===== src/rtl/chan_debounce_pkg.sv =====
// Shared types and default constants for the chan_debounce_array slice.
package chan_debounce_pkg;

  typedef enum logic [1:0] {
    STABLE_LO,
    PEND_HI,
    STABLE_HI,
    PEND_LO
  } deb_state_e;

  localparam int DEF_NUM_CH     = 4;
  localparam int DEF_CNT_W      = 8;
  localparam int DEF_STABLE_CYC = 16;

endpackage


===== src/rtl/chan_debounce_lane.sv =====
// Single-channel debounce filter: y follows a after STABLE_CYC stable enabled cycles.
// Optional rise/fall pulses are built when CHAN_DEBOUNCE_EDGE_EN is defined.
module chan_debounce_lane
  import chan_debounce_pkg::*;
#(
  parameter int CNT_W      = DEF_CNT_W,
  parameter int STABLE_CYC = DEF_STABLE_CYC
) (
  input  logic clk,
  input  logic rst,
  input  logic en,
  input  logic a,
  output logic y,
  output logic chg
`ifdef CHAN_DEBOUNCE_EDGE_EN
  ,
  output logic rise,
  output logic fall
`endif
);

  if (STABLE_CYC < 1 || STABLE_CYC > (1 << CNT_W) - 1) begin : gen_bad_cfg
    $error("chan_debounce_lane: STABLE_CYC out of range for CNT_W");
  end

  // cnt is 0 in the STABLE_* states, so LAST==0 makes them toggle directly.
  localparam logic [CNT_W-1:0] LAST = CNT_W'(STABLE_CYC - 1);

  deb_state_e       state;
  logic [CNT_W-1:0] cnt;

  // NOTE: clocked state uses <= only so every lane register samples pre-edge values;
  // the reset is synchronous, hence it sits inside the clocked branch, not the sensitivity list.
  always_ff @(posedge clk) begin
    if (rst) begin
      state <= STABLE_LO;
      cnt   <= '0;
      y     <= 1'b0;
      chg   <= 1'b0;
`ifdef CHAN_DEBOUNCE_EDGE_EN
      rise  <= 1'b0;
      fall  <= 1'b0;
`endif
    end else begin
      chg  <= 1'b0;
`ifdef CHAN_DEBOUNCE_EDGE_EN
      rise <= 1'b0;
      fall <= 1'b0;
`endif
      if (en) begin
        unique case (state)
          STABLE_LO, PEND_HI: begin
            if (!a) begin
              state <= STABLE_LO;
              cnt   <= '0;
            end else if (cnt == LAST) begin
              state <= STABLE_HI;
              cnt   <= '0;
              y     <= 1'b1;
              chg   <= 1'b1;
`ifdef CHAN_DEBOUNCE_EDGE_EN
              rise  <= 1'b1;
`endif
            end else begin
              state <= PEND_HI;
              cnt   <= cnt + CNT_W'(1);
            end
          end
          STABLE_HI, PEND_LO: begin
            if (a) begin
              state <= STABLE_HI;
              cnt   <= '0;
            end else if (cnt == LAST) begin
              state <= STABLE_LO;
              cnt   <= '0;
              y     <= 1'b0;
              chg   <= 1'b1;
`ifdef CHAN_DEBOUNCE_EDGE_EN
              fall  <= 1'b1;
`endif
            end else begin
              state <= PEND_LO;
              cnt   <= cnt + CNT_W'(1);
            end
          end
          default: begin
            state <= STABLE_LO;
            cnt   <= '0;
          end
        endcase
      end
    end
  end

endmodule


===== src/rtl/chan_debounce_array.sv =====
// N-channel debounce array: one chan_debounce_lane per channel in gen_lane[i].
// Define CHAN_DEBOUNCE_EDGE_EN to add the rise/fall pulse outputs.
module chan_debounce_array
  import chan_debounce_pkg::*;
#(
  parameter int NUM_CH     = DEF_NUM_CH,
  parameter int CNT_W      = DEF_CNT_W,
  parameter int STABLE_CYC = DEF_STABLE_CYC
) (
  input  logic              clk,
  input  logic              rst,
  input  logic              en,
  input  logic [NUM_CH-1:0] a,
  output logic [NUM_CH-1:0] y,
  output logic [NUM_CH-1:0] chg
`ifdef CHAN_DEBOUNCE_EDGE_EN
  ,
  output logic [NUM_CH-1:0] rise,
  output logic [NUM_CH-1:0] fall
`endif
);

  if (NUM_CH < 1) begin : gen_bad_ch
    $error("chan_debounce_array: NUM_CH must be at least 1");
  end

  for (genvar i = 0; i < NUM_CH; i++) begin : gen_lane
    chan_debounce_lane #(
      .CNT_W     (CNT_W),
      .STABLE_CYC(STABLE_CYC)
    ) u_lane (
      .clk (clk),
      .rst (rst),
      .en  (en),
      .a   (a[i]),
      .y   (y[i]),
      .chg (chg[i])
`ifdef CHAN_DEBOUNCE_EDGE_EN
      ,
      .rise(rise[i]),
      .fall(fall[i])
`endif
    );
  end

endmodule


===== config.mk =====
export PLATFORM = ihp-sg13g2
export DESIGN_NAME = chan_debounce_array
export DESIGN_NICKNAME = d
export VERILOG_FILES = /design/src/rtl/chan_debounce_pkg.sv /design/src/rtl/chan_debounce_lane.sv /design/src/rtl/chan_debounce_array.sv
export SDC_FILE = /design/constraint.sdc
export NUM_CORES = 1
export LEC_CHECK = 0
export BUFFER_PORTS_ARGS = -buffer_cell sg13g2_buf_2
export CORE_ASPECT_RATIO = 1.25
export CORE_MARGIN = 17
export CORE_UTILIZATION = 45
export CTS_CLUSTER_SIZE = 7
export DETAILED_ROUTE_END_ITERATION = 6
export GPL_TIMING_DRIVEN = 0
export PLACE_DENSITY = 0.67
export SKIP_LAST_GASP = 1
export SYNTH_ARGS = -nofsm -noshare
export SYNTH_HDL_FRONTEND = slang
export SYNTH_HIERARCHICAL = 1
export SYNTH_SLANG_ARGS = --single-unit
export TNS_END_PERCENT = 5

===== constraint.sdc =====
create_clock -name clk -period 1.05 [get_ports clk]
set_clock_uncertainty 0.05 [all_clocks]
set_input_delay 0.0525 -clock clk [delete_from_list [all_inputs] [get_ports clk]]
set_output_delay 0.0525 -clock clk [all_outputs]
set_load 0.01 [all_outputs]

==> summary.md, run 1 <==
| Metric | Value |
|---|---|
| Worst-margin pin slew | `0.274 ns` |
| Routability cong. | `0.436` |
| CTS tree | `done` |
| CP Buf/Inv Count | `0` |
| Register share of total power | `0.729` |
| Dpl cells | `303` |
| Max-cap violations | `0` |
| Avg Cell Area, Syn | `17.1 um^2` |
| Commonest cells in the netlist | `44 x dfrbpq_1, 24 x nor2_1, 21 x inv_1` |
| Unrepaired setup endpoints after global routing | `yes` |
| Layout Nets | `338` |
| Final Hold Vio Count | `0` |
| Clock power share | `0.220` |
| Clock-pin transition on the worst setup and hold timing paths | `0.04 ns` |
| Drc violations | `0` |
| Clk buf depth | `2` |
| Area post-placement | `0.00458 mm^2` |
| Die height | `141 um` |
| Detailed-router iteration count before antenna repair | `4` |
| Final ANT Viol Nets | `0` |
| Initial antenna violation count | `0` |
| Chip width | `119 um` |
| FMAX | `929 MHz` |
| Global-route wire length before repair | `9630 um` |
| Final Util | `0.570` |
| Ys flop type | `dfrbpq_1` |
| Clock insertion delay at the later pin of the skew report | `0.22 ns` |
| Final setup viols | `1` |
| Total track usage | `0.0503` |
| CP Class | `flip-flop to flip-flop` |
| Leakage dissipation | `255 nW` |
| Slowest stage cell, crit path | `dfrbpq_2` |
| P_sw | `482 uW` |
| Synth warn | `7` |
| Internal power | `2.69 mW` |
| CTS buffer count | `9` |
| First DRT Iteration DRCs | `124` |
| Final Cycle Share | `1.03` |
| Top delay family on crit path | `simple AND/OR/NAND/NOR gates` |
| Fraction of layout cells with a size suffix above 1 | `0.123` |
| Grt ovf | `0` |
| Worst Setup Start Kind | `flip-flop` |
| Antenna cells | `0` |
| Tapcells | `0` |
| Site Rows | `27` |
| Drt via density | `5.27` |
| Area share of the leading cell type in the synthesized netlist | `0.525` |
| FF+latch count, synth | `44` |
| Post-layout min period | `1.08 ns` |
| Sink Count | `44` |
| Largest cells by area after synthesis | `dfrbpq_1 52%, nor2_1 4.2%, a21oi_1 4.0%, xnor2_1 3.5%, xor2_1 3.5%` |
| Non-Filler Instances | `333` |
| Status | `finished with violations` |
| WL final | `5840 um` |
| Total power | `3.17 mW` |
| Max FO, Critical Path | `6` |
| Mapped Area | `0.00411 mm^2` |
| Pwr Density | `642 mW/mm^2` |
| Data required, critical path | `1.11 ns` |
| Crit. End Element | `flip-flop` |
| Post-DP HPWL | `4140 um` |
| Worst path cell trace | `nand4_1 -> nor4_2 -> mux2_1 -> a21oi_2` |
| CP peak stage delay | `0.22 ns` |
| CTS root buf | `buf_4` |
| Worst vdd ir | `3710 uV` |
| Post-synth cell types | `29` |
| Hold WS | `0.00678 ns` |
| Final Instance Area | `0.00494 mm^2` |
| Final WS setup | `-0.0269 ns` |
| Routed WL per cell | `17.5 um` |
| Syn Inst Count | `241` |
| Synth area leader | `dfrbpq_1` |
| Seq/Total Area, Yosys | `0.525` |
| Pins over their fanout limit | `0` |
| Synth-to-Final Area Change | `20.2%` |
| Core area | `0.00867 mm^2` |
| Hold WC Path Type | `input pin to flip-flop` |
| Count leader, synth | `dfrbpq_1` |
| H-tree Lvls | `3` |
| Worst slew margin | `0.891` |
| Initial cell density of the core | `0.474` |
| Combinational power share | `0.051` |
| Pin count of the biggest net entering global routing | `9` |
| Failing checks | `negative setup slack` |
| Pins over their slew limit | `0` |
| Sw Share | `0.152` |
| Ports | `15` |
| Vias in the first global route | `1660` |
| IO buf count | `14` |
| Arr. time, crit path | `1.13 ns` |
| Vias | `1754` |
| Die area | `0.0168 mm^2` |
==> metal layers <==
| layer | vias to the layer above | track usage | routed length [um] |
|---|---|---|---|
| Metal4 | 0 | 0 | 123 |
| Metal1 | 1001 | - | - |
| Metal2 | 735 | 0.141 | 3440 |
| Metal5 | - | 0 | 0 |
| Metal3 | 18 | 0.0690 | 2270 |
==> state kept, by name, indices dropped and copies added (netlist names) <==
register,flops
gen_lane.u_lane/chg,4
gen_lane.u_lane/state,4
gen_lane.u_lane/y,4
gen_lane.u_lane/cnt,32
==> worst reg2reg max path, stage by stage, from the launching register on <==
cell      delay, ns
dfrbpq_2       0.22
nand4_1        0.18
nor4_2         0.22
mux2_1         0.22
a21oi_2        0.07
==> cells by family (layout without fill, tap and decap cells) <==
| group | Yosys count | count (layout) | share of synthesized area |
|---|---|---|---|
| AO/OA/AOI/OAI | 43 | 43 | 0.105 |
| XOR/XNOR | 20 | 20 | 0.0706 |
| buffers and inverters | 28 | 80 | 0.0521 |
| flip-flops | 44 | 44 | 0.525 |
| multiplexers | 4 | 4 | 0.0177 |
| other | 4 | 44 | 0.00706 |
| AND/OR/NAND/NOR | 98 | 98 | 0.223 |
==> stage by stage <==
step | setup WS, ns | TNS (ns)
after floorplan | 0.0271 | 0
after CTS | -0.0146 | -0.0600
after detailed placement | -0.338 | -3.66
after global placement | -0.0989 | -0.465
after global routing | -0.0656 | -0.721
final | -0.0269 | -0.0269
==> worst paths after layout <==
check / start / to / cells after the start / slack, ns
min: en / gen_lane[2].u_lane/chg / 3 / 0.007
min reg2reg: gen_lane[2].u_lane/cnt[3] / gen_lane[2].u_lane/cnt[3] / 2 / 0.27
max: gen_lane[2].u_lane/cnt[1] / gen_lane[2].u_lane/y / 4 / -0.03
max reg2reg: gen_lane[2].u_lane/cnt[1] / gen_lane[2].u_lane/y / 4 / -0.03
==> power by group through the flow <==
stage	Combinational [mW]	Sequential, mW	Clock [mW]
after floorplan	0.0824	2.34	0
after global placement	0.134	2.34	0
after detailed placement	0.141	2.34	0
after CTS	0.154	2.31	0.727
after global routing	0.183	2.31	0.802
final	0.161	2.31	0.697
==> what timing repair did <==
action                                 CTS  global route
endpoints found under the hold margin    4             0
hold buffers                             4             0
setup endpoints to repair               11            20
resized for setup                        7             6
pin swaps                                6             7
setup buffers                            6             8
==> area by class of cell <==
cell class	instances	area, um^2
flip-flops and latches	44	2170
clock buffers	9	131
inverters	21	114
fillers	472	3730
multi-input cells	165	1740
clock inverters	4	21.8
tie cells	44	319
plain buffers	7	99.8
repair buffers	39	348
==> cell usage in the layout, fill, tap and decap left out, types with 10 or more instances in the layout <==
cell type	count
nor2_1	23
inv_1	25
buf_2	16
nand2_1	11
nand4_1	11
dfrbpq_1	36
nor3_1	15
nand3_1	11
buf_1	23
tiehi	44
o21ai_1	13
xnor2_1	10
a21oi_1	18
xor2_1	10
(Power assumes the default switching activity.)
==> run 2: changes to the inputs <==
Settings changed: SYNTH_HIERARCHICAL 1 to unset.
==> run 2 against run 1 <==
The flow now finishes without violations. Critical path depth increased by 1. Die area is 0.91% lower. Routed wire length is 2.8% lower. Worst hold slack improved by 0.015 ns. Worst setup slack better by 0.043 ns. Design area down 3.3%. Register-to-register slack better by 0.04 ns. Synthesized cell count decreased by 3.7%. Fmax rose by 4.1%. Area after synthesis shrank 1.2%. Largest cell class unchanged. Largest power group unchanged.
==> summary.md, run 2 <==
| Metric | Value |
|---|---|
| Status | `complete, no violations (was finished with violations)` |
| Worst vdd ir | `3580 uV (was 3710 uV)` |
| Vias in the first global route | `1652 (was 1660)` |
| Pins over their slew limit | `0 (unchanged)` |
| CTS tree | `done (unchanged)` |
| Final Instance Area | `0.00478 mm^2 (was 0.00494 mm^2)` |
| Ys flop type | `dfrbpq_1 (unchanged)` |
| Site Rows | `27 (unchanged)` |
| Pin count of the biggest net entering global routing | `9 (unchanged)` |
| Fraction of layout cells with a size suffix above 1 | `0.102 (was 0.123)` |
| Vias | `1661 (was 1754)` |
| Worst slew margin | `0.896 (was 0.891)` |
| Worst-margin pin slew | `0.261 ns (was 0.274 ns)` |
| Tapcells | `0 (unchanged)` |
| Chip width | `119 um (about the same)` |
| Final WS setup | `0.0159 ns (was -0.0269 ns)` |
| H-tree Lvls | `3 (unchanged)` |
| FF+latch count, synth | `44 (unchanged)` |
| Max FO, Critical Path | `5 (was 6)` |
| Synth-to-Final Area Change | `17.7% (was 20.2%)` |
| Total track usage | `0.0510 (was 0.0503)` |
| Worst path cell trace | `and4_1 -> buf_8 -> nand4_1 -> mux2_1 -> nor2b_1 (was nand4_1 -> nor4_2 -> mux2_1 -> a21oi_2)` |
| Seq/Total Area, Yosys | `0.531 (was 0.525)` |
| First DRT Iteration DRCs | `127 (was 124)` |
| Post-DP HPWL | `4170 um (was 4140 um)` |
| Reg2reg start | `gen_lane[2].u_lane.cnt[2] (was gen_lane[2].u_lane/cnt[1])` |
| Post-layout min period | `1.03 ns (was 1.08 ns)` |
| CP Class | `flip-flop to flip-flop (unchanged)` |
| Post-synth cell types | `27 (was 29)` |
| Arr. time, crit path | `1.09 ns (was 1.13 ns)` |
| Crit. End Element | `flip-flop (unchanged)` |
| Unrepaired setup endpoints after global routing | `yes (unchanged)` |
| Final Cycle Share | `0.985 (was 1.03)` |
| Worst Hold Launch | `a[0] (was en)` |
| Setup WS pre-CTS | `-0.193 ns (was -0.338 ns)` |
| Mapped Area | `0.00406 mm^2 (was 0.00411 mm^2)` |
| Initial antenna violation count | `0 (unchanged)` |
| Pwr Density | `657 mW/mm^2 (was 642 mW/mm^2)` |
| Detailed-router iteration count before antenna repair | `3 (was 4)` |
| Global-route wire length before repair | `9450 um (was 9630 um)` |
| Avg Cell Area, Syn | `17.5 um^2 (was 17.1 um^2)` |
| Hold WC Path Type | `input pin to flip-flop (unchanged)` |
| Drc violations | `0 (unchanged)` |
| Layout Nets | `319 (was 338)` |
| Largest register FFs | `32 (unchanged)` |
| Pins over their fanout limit | `0 (unchanged)` |
| Synth warn | `1 (was 7)` |
| CP peak stage delay | `0.19 ns (was 0.22 ns)` |
| Slowest stage cell, crit path | `dfrbpq_2 (unchanged)` |
| Ports | `15 (unchanged)` |
| Reg with most FFs | `gen_lane.u_lane.cnt (was gen_lane.u_lane/cnt)` |
| IO buf count | `13 (was 14)` |
| Leakage dissipation | `256 nW (was 255 nW)` |
| Die area | `0.0167 mm^2 (was 0.0168 mm^2)` |
| Routed WL per cell | `18.1 um (was 17.5 um)` |
| Data required, critical path | `1.11 ns (about the same)` |
| Clk buf depth | `2 (unchanged)` |
| Final ANT Viol Nets | `0 (unchanged)` |
| Final Hold Vio Count | `0 (unchanged)` |
| Synth area leader | `dfrbpq_1 (unchanged)` |
| Final Util | `0.554 (was 0.570)` |
| Drt via density | `5.29 (was 5.27)` |
| Most frequent cells in the layout | `44 x tiehi, 40 x dfrbpq_1, 24 x buf_1 (was 44 x tiehi, 36 x dfrbpq_1, 25 x inv_1)` |
| Commonest non-fill, non-tap cell in the layout | `tiehi (unchanged)` |
| Routability cong. | `0.463 (was 0.436)` |
| Clock insertion delay at the later pin of the skew report | `0.23 ns (was 0.22 ns)` |
| Fill count | `488 (was 472)` |
| Area post-placement | `0.00453 mm^2 (was 0.00458 mm^2)` |
| CTS root buf | `buf_4 (unchanged)` |
| Clock-pin transition on the worst setup and hold timing paths | `0.05 ns (was 0.04 ns)` |
| Final setup viols | `0 (was 1)` |
| Count leader, synth | `dfrbpq_1 (unchanged)` |
| Sink Count | `44 (unchanged)` |
| Grt ovf | `0 (unchanged)` |
| FMAX | `967 MHz (was 929 MHz)` |
| Max-cap violations | `0 (unchanged)` |
| WL final | `5670 um (was 5840 um)` |
| Initial cell density of the core | `0.471 (was 0.474)` |
| Syn Inst Count | `232 (was 241)` |
| Core area | `0.00862 mm^2 (was 0.00867 mm^2)` |
| Antenna cells | `0 (unchanged)` |
| Commonest cells in the netlist | `44 x dfrbpq_1, 18 x a21oi_1, 18 x and2_1, 18 x xnor2_1, 15 x nand2_1 (was 44 x dfrbpq_1, 24 x nor2_1, 21 x inv_1)` |
| CTS buffer count | `9 (unchanged)` |
| Crit path launch | `gen_lane[2].u_lane.cnt[2] (was gen_lane[2].u_lane/cnt[1])` |
| Largest cells by area after synthesis | `dfrbpq_1 53%, xnor2_1 6.4%, a21oi_1 4.0%, and2_1 4.0%, nand4_1 3.2% (was dfrbpq_1 52%, nor2_1 4.2%, a21oi_1 4.0%, xnor2_1 3.5%, xor2_1 3.5%)` |
| Area share of the leading cell type in the synthesized netlist | `0.531 (was 0.525)` |
| Worst Setup Start Kind | `flip-flop (unchanged)` |
| Die height | `140 um (was 141 um)` |
-- run 2: cell types whose count changed after synthesis, sizes merged, moves of 4 or more --
cell   delta
and2     +17
buf       +9
inv      -11
nand2     +4
nor2     -12
nor3      -4
o21ai     -4
or2       -4
xnor2     +8
-- run 2: cells by family after synthesis --
group / count (synthesis) / share of synthesized area
buf+inv: 26 / 0.0505
xor+xnor: 27 / 0.0966
simple gates: 98 / 0.229
flops: 44 / 0.531
mux: 2 / 0.00894
compound gates: 34 / 0.0818
other cells: 1 / 0.00179
-- run 2: what timing repair did --
item / CTS / global route
hold endpoints to repair: 2 / 0
hold buffers: 2 / 0
setup buffers: 2 / 4
pin swaps: 1 / 3
endpoints found under the setup margin: 2 / 12
gates resized for setup: 3 / 3
-- run 2: path summary, 6_finish.rpt --
| check | to | slack [ns] | cells after the start |
|---|---|---|---|
| min | gen_lane[0].u_lane.y | 0.02 | 3 |
| min reg2reg | gen_lane[3].u_lane.y | 0.27 | 2 |
| max | gen_lane[2].u_lane.state[1] | 0.02 | 5 |
| max reg2reg | gen_lane[2].u_lane.state[1] | 0.02 | 5 |
-- run 2: area by class of cell --
class	count	area (um^2)	share of cell area
plain buffers	16	156	0.0327
clock buffers	9	131	0.0273
flip-flops and latches	44	2160	0.453
repair buffers	26	230	0.0482
clock inverters	4	21.8	0.00456
tie cells	44	319	0.0668
multi-input cells	161	1700	0.356
inverters	10	54.4	0.0114
-- run 2: worst max-delay path: cells and delay by family, from the launching register on --
| family | cells | cell delay [ns] |
|---|---|---|
| flip-flops | 1 | 0.19 |
| AND/OR/NAND/NOR | 3 | 0.41 |
| buffers and inverters | 1 | 0.08 |
| multiplexers | 1 | 0.17 |
-- run 2: power by group --
group / internal [mW] / total, mW / switching [mW]
Combinational: 0.0532 / 0.139 / 0.0856
Sequential: 2.29 / 2.31 / 0.0135
Clock: 0.326 / 0.694 / 0.368
-- run 2: through the flow --
stage | total power [mW] | TNS [ns] | hold slack, ns | instances
floorplan | 2.42 | 0 | 0.126 | 275
global placement | 2.46 | -0.0205 | 0.225 | 288
detailed placement | 2.47 | -3.43 | 0.224 | 293
CTS | 3.16 | -0.00374 | 0.0157 | 310
global route | 3.26 | -0.288 | 0.0258 | 314
finish | 3.14 | 0 | 0.0221 | 314
-- run 2: layer usage --
| metal | track usage | vias to the layer above | wire, um |
|---|---|---|---|
| Metal1 | - | 943 | - |
| Metal2 | 0.135 | 697 | 3320 |
| Metal3 | 0.0720 | 21 | 2220 |
| Metal4 | 0.00535 | 0 | 135 |
| Metal5 | 0 | - | 0 |
==> run 3: changes to the inputs <==
Settings changed: ABC_AREA set to 1.
==> run 3 against run 2 <==
Utilization rose by 0.56 points. Synthesized cell count increased by 22%. Fmax fell by 0.37%. Non-clock buffer count down 2. Combinational power down 12%. Sequential power hardly changed. Worst setup slack worse by 0.0038 ns. Count of clock-buffer cells in the layout did not move. Area after synthesis increased by 1.9%.
==> summary.md, run 3 <==
| Metric | Value |
|---|---|
| Status | `complete, no violations (unchanged)` |
| H-tree Lvls | `3 (unchanged)` |
| Antenna cells | `0 (unchanged)` |
| Worst R2R Setup Slack | `0.01 ns (was 0.02 ns)` |
| CP peak stage delay | `0.22 ns (was 0.19 ns)` |
| Area share of the leading cell type in the synthesized netlist | `0.521 (was 0.531)` |
| Clk buf depth | `2 (unchanged)` |
| First DRT Iteration DRCs | `101 (was 127)` |
| Sink Count | `44 (unchanged)` |
| Leakage dissipation | `254 nW (was 256 nW)` |
| Pin count of the biggest net entering global routing | `9 (unchanged)` |
| Worst-margin pin slew | `0.307 ns (was 0.261 ns)` |
| Most frequent CP cell | `nand3_1` |
| Slowest stage cell, crit path | `dfrbpq_1 (was dfrbpq_2)` |
| Hold Path End | `gen_lane[3].u_lane.state[1] (was gen_lane[0].u_lane.y)` |
| Final setup viols | `0 (unchanged)` |
| Avg Cell Area, Syn | `14.6 um^2 (was 17.5 um^2)` |
| Worst hold stages | `4 (was 3)` |
| R2R depth | `6 (was 5)` |
| Pins over their slew limit | `0 (unchanged)` |
| Core area | `0.00872 mm^2 (was 0.00862 mm^2)` |
| Dpl cells | `345 (was 293)` |
| Register share of total power | `0.734 (was 0.735)` |
| Arr. time, crit path | `1.09 ns (about the same)` |
| Site Rows | `27 (unchanged)` |
| Worst path cell trace | `nand3_1 -> buf_4 -> nor3_2 -> nand3_1 -> nand2_1 -> nor2b_2 (was and4_1 -> buf_8 -> nand4_1 -> mux2_1 -> nor2b_1)` |
| Reg-to-Reg End | `gen_lane[2].u_lane.cnt[7] (was gen_lane[2].u_lane.state[1])` |
| Layout Nets | `372 (was 319)` |
| Final Util | `0.560 (was 0.554)` |
| Data required, critical path | `1.10 ns (was 1.11 ns)` |
| Most frequent cells in the layout | `45 x inv_1, 44 x dfrbpq_1, 44 x tiehi (was 44 x tiehi, 40 x dfrbpq_1, 24 x buf_1)` |
| Metal4 Routed Length | `240 um (was 135 um)` |
| Sw Share | `0.150 (was 0.149)` |
| Final Hold Vio Count | `0 (unchanged)` |
| Reg2reg start | `gen_lane[2].u_lane.cnt[0] (was gen_lane[2].u_lane.cnt[2])` |
| Detailed-router iteration count before antenna repair | `4 (was 3)` |
| Vias | `1914 (was 1661)` |
| Final ANT Viol Nets | `0 (unchanged)` |
| Worst Hold Launch | `a[3] (was a[0])` |
| Largest cells by area after synthesis | `dfrbpq_1 52%, nand2_1 7.7%, nor2_1 7.2%, inv_1 5.4%, nor3_1 4.4% (was dfrbpq_1 53%, xnor2_1 6.4%, a21oi_1 4.0%, and2_1 4.0%, nand4_1 3.2%)` |
| Drt via density | `5.22 (was 5.29)` |
| Tapcells | `0 (unchanged)` |
| Internal power | `2.65 mW (was 2.67 mW)` |
| Ys flop type | `dfrbpq_1 (unchanged)` |
| Final Cycle Share | `0.988 (was 0.985)` |
| P_sw | `468 uW (was 467 uW)` |
| Commonest cells in the netlist | `44 x dfrbpq_1, 44 x nand2_1, 41 x inv_1, 41 x nor2_1, 20 x nor3_1 (was 44 x dfrbpq_1, 18 x a21oi_1, 18 x and2_1, 18 x xnor2_1, 15 x nand2_1)` |
| Fraction of layout cells with a size suffix above 1 | `0.0926 (was 0.102)` |
| Unrepaired setup endpoints after global routing | `yes (unchanged)` |
| Seq/Total Area, Yosys | `0.521 (was 0.531)` |
| Synth area leader | `dfrbpq_1 (unchanged)` |
| Grt ovf | `0 (unchanged)` |
| Post-synth cell types | `25 (was 27)` |
| WL final | `6260 um (was 5670 um)` |
| Clock-pin transition on the worst setup and hold timing paths | `0.05 ns (about the same)` |
| Mapped Area | `0.00414 mm^2 (was 0.00406 mm^2)` |
| Crit. End Element | `flip-flop (unchanged)` |
| Hold WC Path Type | `input pin to flip-flop (unchanged)` |
| Routed WL per cell | `17.1 um (was 18.1 um)` |
| DR WL Metal3 | `2600 um (was 2220 um)` |
| CP Class | `flip-flop to flip-flop (unchanged)` |
| Metal2 wire length | `3420 um (was 3320 um)` |
| Initial antenna violation count | `0 (unchanged)` |
| Worst slew margin | `0.878 (was 0.896)` |
| Post-DP HPWL | `4740 um (was 4170 um)` |
| CP Buf/Inv Count | `1 (unchanged)` |
| Chip width | `120 um (was 119 um)` |
| Reg with most FFs | `gen_lane.u_lane.cnt (unchanged)` |
| Worst Setup Start Kind | `flip-flop (unchanged)` |
| Clock power share | `0.226 (was 0.221)` |
| Synth-to-Final Area Change | `18.0% (was 17.7%)` |
| Routability cong. | `0.480 (was 0.463)` |
| Die height | `141 um (was 140 um)` |
| Die area | `0.0169 mm^2 (was 0.0167 mm^2)` |
| Ports | `15 (unchanged)` |
| Total track usage | `0.0556 (was 0.0510)` |
| Pwr Density | `639 mW/mm^2 (was 657 mW/mm^2)` |
| Non-Filler Instances | `367 (was 314)` |
| Vias in the first global route | `1891 (was 1652)` |
| Initial cell density of the core | `0.474 (was 0.471)` |
| Pins over their fanout limit | `0 (unchanged)` |
| Drc violations | `0 (unchanged)` |
| Worst vdd ir | `4460 uV (was 3580 uV)` |
| Top delay family on crit path | `simple AND/OR/NAND/NOR gates (unchanged)` |
| Fill count | `507 (was 488)` |
| Post-layout min period | `1.04 ns (was 1.03 ns)` |
| Clock insertion delay at the later pin of the skew report | `0.22 ns (was 0.23 ns)` |
| Largest register FFs | `32 (unchanged)` |
| Global-route wire length before repair | `10700 um (was 9450 um)` |
| Max-cap violations | `0 (unchanged)` |
| Combinational power share | `0.039 (was 0.044)` |
| FMAX | `963 MHz (was 967 MHz)` |
| Max FO, Critical Path | `4 (was 5)` |
| CTS root buf | `buf_4 (unchanged)` |
| Commonest non-fill, non-tap cell in the layout | `inv_1 (was tiehi)` |
| Synth warn | `1 (unchanged)` |
| FF+latch count, synth | `44 (unchanged)` |
| IO buf count | `12 (was 13)` |
| CTS buffer count | `9 (unchanged)` |
| Syn Inst Count | `284 (was 232)` |
| CTS tree | `done (unchanged)` |
run 3: cell types whose count changed after synthesis, moves of 6 or more:
cell,delta
nor2_1,+29
and2_1,-17
xnor2_1,-14
nor3_1,+10
nand3_1,+8
nand2_1,+29
inv_1,+31
nand4_1,-6
run 3: worst max path at each step:
| stage | start | to | slack (ns) | depth (start not counted) |
|---|---|---|---|---|
| after global routing | gen_lane[2].u_lane.cnt[0] | gen_lane[2].u_lane.cnt[7] | -0.09 | 6 |
| after floorplan | gen_lane[0].u_lane.cnt[2] | gen_lane[0].u_lane.state[1] | 0.13 | 7 |
| after detailed placement | en | gen_lane[0].u_lane.state[1] | -0.16 | 9 |
| final | gen_lane[2].u_lane.cnt[0] | gen_lane[2].u_lane.cnt[7] | 0.01 | 6 |
| after global placement | gen_lane[3].u_lane.cnt[1] | gen_lane[3].u_lane.y | -0.008 | 6 |
| after CTS | gen_lane[3].u_lane.cnt[1] | gen_lane[3].u_lane.y | -0.04 | 6 |
run 3: layer usage:
layer   vias up  part of all wire  global-route usage
Metal1     1055                 -                   -
Metal4        0             0.038                   0
Metal2      816              0.55               0.146
Metal5        -                 0                   0
Metal3       43              0.41              0.0836
run 3: timing repair:
item / 4_1_cts / 5_1_grt
resized for setup: 0 / 5
hold buffers: 4 / 0
hold endpoints to repair: 6 / 0
setup buffers: 1 / 4
setup endpoints to repair: 9 / 27
pin swaps: 1 / 3
run 3: power groups by stage:
stage / clock, mW / combinational [mW] / sequential, mW
final: 0.706 / 0.123 / 2.29
after CTS: 0.735 / 0.120 / 2.29
after floorplan: 0 / 0.0784 / 2.32
after global placement: 0 / 0.105 / 2.32
after global routing: 0.798 / 0.143 / 2.29
after detailed placement: 0 / 0.111 / 2.32
run 3: logic make-up after synthesis:
kind of cell	share of synthesized area
flops	0.521
other cells	0.00176
buf+inv	0.0816
xor+xnor	0.0316
simple gates	0.301
compound gates	0.0627
run 3: tightest hold or removal path, cell delays in order:
cell	delay (ns)
buf_2	0.07
inv_1	0.05
nand2_1	0.06
nor2b_1	0.07
run 3: layout make-up:
class / instances / area (um^2) / area share
inverter: 41 / 223 / 0.0457
multi-input combinational: 185 / 1650 / 0.339
buffer: 13 / 114 / 0.0234
clock buffer: 9 / 131 / 0.0268
sequential: 44 / 2160 / 0.442
clock inverter: 4 / 21.8 / 0.00446
timing repair buffer: 27 / 263 / 0.0539
tie: 44 / 319 / 0.0654
run 3: metrics by stage:
stage | setup slack, ns | hold WS (ns) | setup TNS [ns] | area (um^2) | power (mW)
after floorplan | 0.131 | 0.121 | 0 | 4450 | 2.39
after global placement | -0.00771 | 0.208 | -0.0117 | 4560 | 2.42
after detailed placement | -0.165 | 0.173 | -1.61 | 4600 | 2.43
after CTS | -0.0415 | 0.0449 | -0.119 | 4820 | 3.14
after global routing | -0.0853 | 0.0515 | -0.759 | 4880 | 3.23
final | 0.0121 | 0.0599 | 0 | 4880 | 3.12
